===== config.mk =====
export PLATFORM = ihp-sg13g2
export DESIGN_NAME = input_port_flat
export DESIGN_NICKNAME = d
export VERILOG_FILES = /design/src/rtl/input_port_if.sv /design/src/rtl/input_port.sv /design/src/flat_wrapper.sv
export SDC_FILE = /design/constraint.sdc
export NUM_CORES = 1
export LEC_CHECK = 0
export BUFFER_PORTS_ARGS = -buffer_cell sg13g2_buf_2
export CORE_MARGIN = 24
export CORE_UTILIZATION = 30
export CTS_BUF_LIST = sg13g2_buf_8
export CTS_CLUSTER_DIAMETER = 100
export DETAILED_ROUTE_END_ITERATION = 8
export HOLD_SLACK_MARGIN = 0.03
export PLACE_DENSITY = 0.43
export SETUP_SLACK_MARGIN = 0.02
export SYNTH_ARGS = -nofsm -noshare
export SYNTH_HDL_FRONTEND = slang
export SYNTH_SLANG_ARGS = --single-unit
export TNS_END_PERCENT = 1

===== constraint.sdc =====
create_clock -name clk -period 1.34 [get_ports clk]
set_input_delay 0.268 -clock clk [delete_from_list [all_inputs] [get_ports clk]]
set_output_delay 0.268 -clock clk [all_outputs]
set_load 0.02 [all_outputs]

===== src/rtl/input_port_if.sv =====
// Signal bundle between the input port and its producer/controller.
// The master drives the producer and controller inputs; the slave is the port itself.
interface input_port_if #(
  parameter int WIDTH = 8,
  parameter int DEPTH = 4
);
  localparam int CW = $clog2(DEPTH) + 1;

  logic [WIDTH-1:0] ext_data;
  logic             ext_valid;
  logic             ext_ready;
  logic             ei;
  logic [WIDTH-1:0] busout;
  logic             avail;
  logic [CW-1:0]    count;
  logic             underflow;

  modport master (
    output ext_data, ext_valid, ei,
    input  ext_ready, busout, avail, count, underflow
  );

  modport slave (
    input  ext_data, ext_valid, ei,
    output ext_ready, busout, avail, count, underflow
  );
endinterface


===== src/rtl/input_port.sv =====
// Input port: a valid/ready byte FIFO that is drained onto the CPU bus while ei is high.
// busout is zero whenever no pop happens, so the port can be OR-muxed onto the bus.
module input_port #(
  parameter int WIDTH = 8,
  parameter int DEPTH = 4
) (
  input  logic         clk,
  input  logic         clr,
  input_port_if.slave  port
);
  localparam int AW = $clog2(DEPTH);
  localparam int CW = AW + 1;
  localparam logic [CW-1:0] FULL_CNT = CW'(DEPTH);

  logic [WIDTH-1:0] mem [DEPTH];
  logic [AW-1:0]    wptr;
  logic [AW-1:0]    rptr;
  logic [CW-1:0]    cnt;
  logic             uflow;
  logic             full;
  logic             empty;
  logic             push;
  logic             pop;

  // DEPTH is a power of two, so the natural AW-bit rollover is the modulo wrap.
  function automatic logic [AW-1:0] ptr_inc(input logic [AW-1:0] p);
    return p + AW'(1);
  endfunction

  always_comb begin
    full  = (cnt == FULL_CNT);
    empty = (cnt == '0);
    push  = port.ext_valid && !full;
    pop   = port.ei && !empty;
  end

  assign port.ext_ready = !full;
  assign port.avail     = !empty;
  assign port.count     = cnt;
  assign port.underflow = uflow;
  // No write-through: a byte pushed into an empty FIFO is not visible until the next cycle.
  assign port.busout    = pop ? mem[rptr] : '0;

  always_ff @(posedge clk) begin
    if (clr) begin
      wptr  <= '0;
      rptr  <= '0;
      cnt   <= '0;
      uflow <= 1'b0;
    end else begin
      if (push) wptr <= ptr_inc(wptr);
      if (pop)  rptr <= ptr_inc(rptr);
      case ({push, pop})
        2'b10:   cnt <= cnt + CW'(1);
        2'b01:   cnt <= cnt - CW'(1);
        default: cnt <= cnt;
      endcase
      if (port.ei && empty) uflow <= 1'b1;
    end
  end

  // Storage carries no reset; contents are don't-care after clr.
  always_ff @(posedge clk) begin
    if (push && !clr) mem[wptr] <= port.ext_data;
  end
endmodule


===== src/flat_wrapper.sv =====
// flat-port wrapper written by rule: the top's interface ports become plain ports
module input_port_flat 
#(
  parameter int WIDTH = 8,
  parameter int DEPTH = 4
)
  (clk, clr, port_ext_data, port_ext_valid, port_ei, port_ext_ready, port_busout, port_avail, port_count, port_underflow);
  input_port_if #(.WIDTH(WIDTH), .DEPTH(DEPTH)) port_i ();
  input  logic clk;
  input  logic clr;
  input wire logic [$bits(port_i.ext_data)-1:0] port_ext_data;
  input wire logic [$bits(port_i.ext_valid)-1:0] port_ext_valid;
  input wire logic [$bits(port_i.ei)-1:0] port_ei;
  output wire logic [$bits(port_i.ext_ready)-1:0] port_ext_ready;
  output wire logic [$bits(port_i.busout)-1:0] port_busout;
  output wire logic [$bits(port_i.avail)-1:0] port_avail;
  output wire logic [$bits(port_i.count)-1:0] port_count;
  output wire logic [$bits(port_i.underflow)-1:0] port_underflow;
  assign port_i.ext_data = port_ext_data;
  assign port_i.ext_valid = port_ext_valid;
  assign port_i.ei = port_ei;
  assign port_ext_ready = port_i.ext_ready;
  assign port_busout = port_i.busout;
  assign port_avail = port_i.avail;
  assign port_count = port_i.count;
  assign port_underflow = port_i.underflow;
  input_port #(.WIDTH(WIDTH), .DEPTH(DEPTH)) u_core (.clk(clk), .clr(clr), .port(port_i));
endmodule

==> results by group, run 1 <==
Outcome
  • Status: completed

Yosys
  • Mux contribution to synthesized area: 24.9%
  • Flops & latches, synth: 42
  • Number of synthesis warnings: 1
  • Mapped Area: between 3000 and 4000 sq um
  • Post-synthesis sequential area ratio: 56.6%
  • Post-synthesis xor/xnor area fraction: 1.20%
  • Combinational family with the most area after synthesis: multiplexers
  • Distinct cells, synth: 28
  • Simple-gate area share of the yosys netlist: 10.4%
  • Post-synthesis cell count: 145
  • Syn_area_per_cell: 25.1 sq um
  • Compound-gate portion of the synthesized area: 2.15%

Routing
  • Antenna viol nets, final: 0
  • Drt total wl: 6290 microns
  • Drt first pass iters: 4
  • WL/cell: ~27 microns
  • Vias per inst: 5.36
  • Vias: 1,227
  • Remaining DRCs: 0
  • Initial DRC Count: 38

CTS
  • Hold Buf Count CTS: 0
  • CTS tree: built
  • Root Buffer: buf_8
  • CTS clk-pin slew, worst paths: 0.03 ns
  • H-tree lvl count: 3
  • # clock sinks: 42
  • Clock Latency Late Sink: 0.17 ns
  • Clk buf depth: 2
  • CTS Buf Count: 9

Floorplan
  • Die area: 25,000 sq um
  • Core area: ~12,000 sq um
  • I/O Pins: 26
  • Initial Util: 31.3%
  • Die Height: 158 microns
  • Tapcells: 0
  • # rows: 28
  • Die Width: 158 microns

Power and ir drop
  • Pwr Density: 778 nW/um^2
  • Max VDD drop: 0.00398 V
  • Tot Pwr: 3.42 mW
  • Leakage: 477 nW

Final layout
  • Area Overhead vs Synth: 21.1%
  • Final #Nets: 237
  • Post-layout instance count excluding filler cells: 229
  • N_diodes: 0
  • Fraction of layout cells with a size suffix above 1: 21.0%

Worst setup path
  • Critical R2R Capture: u_core.mem[0][0]$_DFFE_PP_
  • CP max stage delay: 0.26 ns
  • Required @ worst endpoint: 1.07 ns
  • R2r setup slk: 0.14 ns
  • Critical-path cell list: buf_4 -> mux4_1 -> nor2b_1 -> buf_2
  • Crit-path max FO: 8
  • CP startpoint kind: register
  • CP Class: reg2out
  • Crit Reg-Reg Startpoint: u_core.port.count[2]$_SDFFE_PP0P_
  • CP max stage cell: mux4_1
  • Arr. time, crit path: 0.94 ns
  • R2R depth: 4
  • Critical Path End Type: output port

Timing
  • Max Clk Rate: just over 0.8 GHz
  • Minimum clock period: 1.21 ns
  • Final Cycle Share: 90.0%
  • Max-fanout violation count: 0
  • Clk_skew: 0.00208 ns
  • Max-slew headroom: 86.3%
  • Final setup margin: 0.133 ns
  • Worst-margin pin slew: 0.342 ns
  • Setup tns final: 0 ns
  • Final Max Slew Viols: 0
  • Setup violators final: 0
  • RSZ-0062 raised after global routing: no
  • Final Hold Violating Endpoints: 0

Place
  • DP Cell Count: 212
  • Dpl ws: 0.0890 ns
  • Final GP Congestion: about 0.46
  • Hpwl dp: 4700 microns
  • # port buffers: 25

GRT
  • Vias in the first global route: 1,394
  • First-pass GRT wire length: ~9700 microns
  • Largest net degree at the start of global routing: 9
  • Initial antenna violation count: 0
  • GRT overflow: 0
  • GRT Util Overall: 3.68%

Flow run
  • Max_cap viols: 0

Worst hold path
  • Hold_sp: u_core.port.underflow$_SDFFE_PP0P_
  • Hold Crit Class: reg2reg
  • Hold Path Sink: u_core.port.underflow$_SDFFE_PP0P_
  • Min-Delay Path Depth: 2
[layout by cell type (no fill, tap or decap)]
cell      count
a221oi_1      1
nor3_2        1
nand2b_1      2
nor2b_1      10
buf_2        28
buf_8        11
buf_1         6
nor3_1        1
dfrbpq_1     41
or4_2         2
mux4_1        8
o21ai_1       3
nand2_1       3
nor4_2        2
buf_4         1
mux2_1       33
and3_1        1
nand2_2       1
xnor2_1       1
nor4_1        2
and4_1        1
inv_1        10
nand3_1       2
nand3b_1      1
a21oi_1       4
nor2_1        7
xor2_1        2
dfrbpq_2      1
tiehi        42
or3_2         1
[power breakdown]
group          internal, mW  total [mW]  switching, mW
Combinational         0.271       0.408          0.136
Clock                 0.506       0.840          0.333
Sequential             2.08        2.18         0.0986
Total                  2.86        3.42          0.568
[cell type report]
cell class                      instances  area (sq um)
Tie cell                               42           305
Clock buffer                            9           212
Multi-Input combinational cell         89          1410
Sequential cell                        42          2060
Timing Repair Buffer                   37           359
Inverter                                4          21.8
Clock inverter                          6          32.7
Fill cell                             720          7230
[worst max path at each step]
stage / start / end / cells after the start
2_1_floorplan: u_core.port.count[0]$_SDFFE_PP0P_ / u_core.mem[3][0]$_DFFE_PP_ / 6
3_3_place_gp: u_core.port.count[2]$_SDFFE_PP0P_ / port_busout[0] / 6
3_5_place_dp: u_core.port.count[2]$_SDFFE_PP0P_ / u_core.mem[0][0]$_DFFE_PP_ / 4
4_1_cts: u_core.port.count[2]$_SDFFE_PP0P_ / port_busout[4] / 6
5_1_grt: u_core.port.count[1]$_SDFFE_PP0P_ / port_busout[5] / 6
6_report: register / port_busout[0] / 4
[repair_timing]
item	in CTS	in global routing
setup buffers	0	2
resized for setup	3	0
pin swaps	0	1
endpoints found under the hold margin	0	0
endpoints found under the setup margin	7	6
[stage by stage]
step	instance area [sq um]	hold WS (ns)	utilization, %
after global routing	4400	0.305	37.9
after global placement	4120	0.275	35.4
after detailed placement	4120	0.290	35.4
final	4400	0.299	37.9
after floorplan	3930	0.299	-
after CTS	4370	0.300	37.6
[worst max-delay path: cells and delay by family, from the launching register on]
| family | cells | cell delay (ns) |
|---|---|---|
| buffers and inverters | 2 | 0.26 |
| DFF | 1 | 0.17 |
| muxes | 1 | 0.26 |
| and+or+nand+nor | 1 | 0.08 |
[per-layer routing]
layer	up-vias	part of all wire [%]	routed length (microns)	track usage [%]
Metal5	-	0	0	0
Metal4	0	0.35	22	0
Metal3	8	47	2940	6.28
Metal2	531	53	3330	8.69
Metal1	688	-	-	-
[synth_stat cells]
library cell / number / area share [%]
nor2b_1: 10 / 2.5
nor2_1: 7 / 1.4
nand3_1: 2 / 0.50
and4_1: 1 / 0.40
mux4_1: 8 / 8.4
nand3b_1: 1 / 0.35
nor3_1: 2 / 0.50
buf_2: 2 / 0.50
a221oi_1: 1 / 0.40
nand2b_1: 2 / 0.50
and3_1: 1 / 0.35
buf_1: 3 / 0.60
tiehi: 1 / 0.20
o21ai_1: 3 / 0.75
or4_2: 2 / 0.90
or3_2: 1 / 0.40
nor4_1: 2 / 0.60
dfrbpq_1: 42 / 57
buf_16: 1 / 1.2
mux2_1: 33 / 16
a21oi_1: 4 / 1.0
xnor2_1: 1 / 0.40
buf_4: 1 / 0.40
inv_1: 4 / 0.60
xor2_1: 2 / 0.80
buf_8: 2 / 1.3
nor4_2: 2 / 1.2
nand2_1: 4 / 0.80
[sequential cells by signal (all words and copies together) (netlist names), named ones only]
name and flops:
u_core.mem 32, u_core.rptr 2, u_core.port.underflow 1, u_core.port.count 3, u_core.wptr 2
[logic make-up after synthesis]
family	after synthesis
xor gates and xnor gates	3
muxes	41
AOI/OAI and AO/OA	8
buffers and inverters	13
and+or+nand+nor	37
other	1
DFF	42
(Power assumes the default switching activity.)
==> inputs of run 2 (changes only) <==
Settings changed: CORE_MARGIN 24 to unset.
==> results by group, run 2 (synthesis gave the netlist of run 1 again) <==
Timing
  • Max-slew headroom: 88.0% (+1.7 points)
  • Final Hold Violating Endpoints: 0 (unchanged)
  • Max-fanout violation count: 0 (unchanged)
  • Setup tns final: 0 ns (unchanged)
  • Clk_skew: 0.00292 ns (+0.000836 ns)
  • Final Cycle Share: 90.5% (+0.41 points)
  • Minimum clock period: 1.21 ns (+0.00551 ns)
  • RSZ-0062 raised after global routing: no
  • Max Clk Rate: 0.825 GHz (-0.45%)
  • Worst-margin pin slew: 0.300 ns (-0.0424 ns)
  • Final setup margin: 0.128 ns (-0.00551 ns)
  • Setup violators final: 0 (unchanged)
  • Final Max Slew Viols: 0 (unchanged)

Floorplan
  • Die area: 21,100 sq um (-16%)
  • Tapcells: 0 (unchanged)
  • Die Width: 145 microns (-8.2%)
  • Die Height: 145 microns (-8.2%)
  • Core area: 11,600 sq um (-0.44%)
  • # rows: 28 (unchanged)
  • Initial Util: 31.4% (+0.14 points)
  • I/O Pins: 26 (unchanged)

Routing
  • DRT Metal2 WL: 3360 microns (+0.93%)
  • Drt total wl: 6150 microns (-2.3%)
  • Initial DRC Count: 40 (+5.3%)
  • Vias per inst: 5.32 (-0.73%)
  • Drt first pass iters: 4 (unchanged)
  • Remaining DRCs: 0 (unchanged)
  • Antenna viol nets, final: 0 (unchanged)
  • WL/cell: 26.2 microns (-4.8%)
  • Vias: 1,250 (+1.9%)
  • DR top layer: Metal4
  • Routed Metal3 length: 2720 microns (-7.5%)
  • Metal4 Routed Length: 67 microns (+200%)

Place
  • Dpl ws: 0.0921 ns (+0.00304 ns)
  • # port buffers: 25 (unchanged)
  • Hpwl dp: 4500 microns (-4.3%)
  • Final GP Congestion: 0.474 (+3.4%)

Worst setup path
  • Crit-path max FO: 8 (unchanged)
  • R2R depth: 6 (+2)
  • Arr. time, crit path: 0.94 ns (about the same)
  • Required @ worst endpoint: 1.07 ns (about the same)
  • CP Class: reg2out
  • CP startpoint kind: register
  • Critical Path End Type: output port

Final layout
  • Commonest cells after routing, fill and taps aside: dfrbpq_1 (42), tiehi (42), mux2_1 (33)
  • Area Overhead vs Synth: 21.3%
  • Finished Core Util: 38.1% (+0.21 points)
  • Max reg flops: 32 (unchanged)
  • Fraction of layout cells with a size suffix above 1: 18.7% (-2.2 points)
  • Final #Nets: 243 (+2.5%)
  • Top reg by flops: u_core.mem
  • N_diodes: 0 (unchanged)

Power and ir drop
  • Tot Pwr: 3.42 mW (about the same)
  • Pwr Density: 776 nW/um^2 (-0.16%)
  • Leakage: 470 nW (-1.5%)
  • Max VDD drop: 0.00329 V (-17%)

CTS
  • # clock sinks: 42 (unchanged)
  • Clock Latency Late Sink: 0.17 ns (about the same)
  • CTS clk-pin slew, worst paths: 0.03 ns (about the same)
  • H-tree lvl count: 3 (unchanged)
  • Hold Buf Count CTS: 0 (unchanged)
  • Root Buffer: buf_8
  • Clk buf depth: 2 (unchanged)
  • CTS Buf Count: 9 (unchanged)
  • CTS tree: built

GRT
  • Initial antenna violation count: 0 (unchanged)
  • GRT overflow: 0 (unchanged)
  • GRT Util Overall: 4.31% (+0.63 points)
  • Largest net degree at the start of global routing: 9 (unchanged)
  • First-pass GRT wire length: 9750 microns (+0.66%)
  • Vias in the first global route: 1,380 (-1.0%)

Worst hold path
  • Hold Crit Class: reg2reg
  • Min-Delay Path Depth: 2 (unchanged)

Flow run
  • Max_cap viols: 0 (unchanged)

Outcome
  • Status: completed
[run 2: cell count changes in the layout (fill, tap and decap cells not counted), sizes merged]
| cell | before | now |
|---|---|---|
| buf | 46 | 52 |
[run 2: cell type report]
type / instances / area [sq um]
Sequential cell: 42 / 2060
Clock inverter: 6 / 32.7
Clock buffer: 9 / 212
Fill cell: 728 / 7170
Tie cell: 42 / 305
Timing Repair Buffer: 43 / 370
Inverter: 4 / 21.8
Multi-Input combinational cell: 89 / 1410
[run 2: what timing repair did]
action,CTS,global route
hold endpoints to repair,0,0
resized for setup,0,3
endpoints found under the setup margin,0,16
setup buffers,0,3
[run 2: worst max-delay path, stage by stage, from the launching register on]
cell and delay (ns):
dfrbpq_1 0.17, buf_4 0.17, mux4_1 0.25, nor2b_1 0.08
buf_2 0.10
[run 2: metal layers]
| metal | vias to the layer above | GRT usage, % |
|---|---|---|
| Metal3 | 16 | 6.83 |
| Metal5 | - | 0 |
| Metal4 | 0 | 0 |
| Metal2 | 534 | 10.9 |
| Metal1 | 700 | - |
[run 2: final timing paths]
path	slack, ns	from	endpoint
min reg2reg	0.28	u_core.port.underflow$_SDFFE_PP0P_	u_core.port.underflow$_SDFFE_PP0P_
max	0.13	register	port_busout[0]
max reg2reg	0.16	u_core.port.count[0]$_SDFFE_PP0P_	u_core.mem[3][6]$_DFFE_PP_
min	0.28	u_core.port.underflow$_SDFFE_PP0P_	u_core.port.underflow$_SDFFE_PP0P_
[run 2: through the flow]
stage	area, sq um	hold WS [ns]	instances
CTS	4370	0.286	232
finish	4410	0.285	235
global placement	4130	0.274	217
global route	4410	0.306	235
floorplan	3930	0.299	186
detailed placement	4130	0.274	217
[run 2: power by group]
| part | internal (mW) | switching (mW) | total (mW) |
|---|---|---|---|
| sequential | 2.08 | 0.0961 | 2.17 |
| clock | 0.507 | 0.336 | 0.843 |
| combinational | 0.267 | 0.138 | 0.405 |
| total | 2.85 | 0.570 | 3.42 |
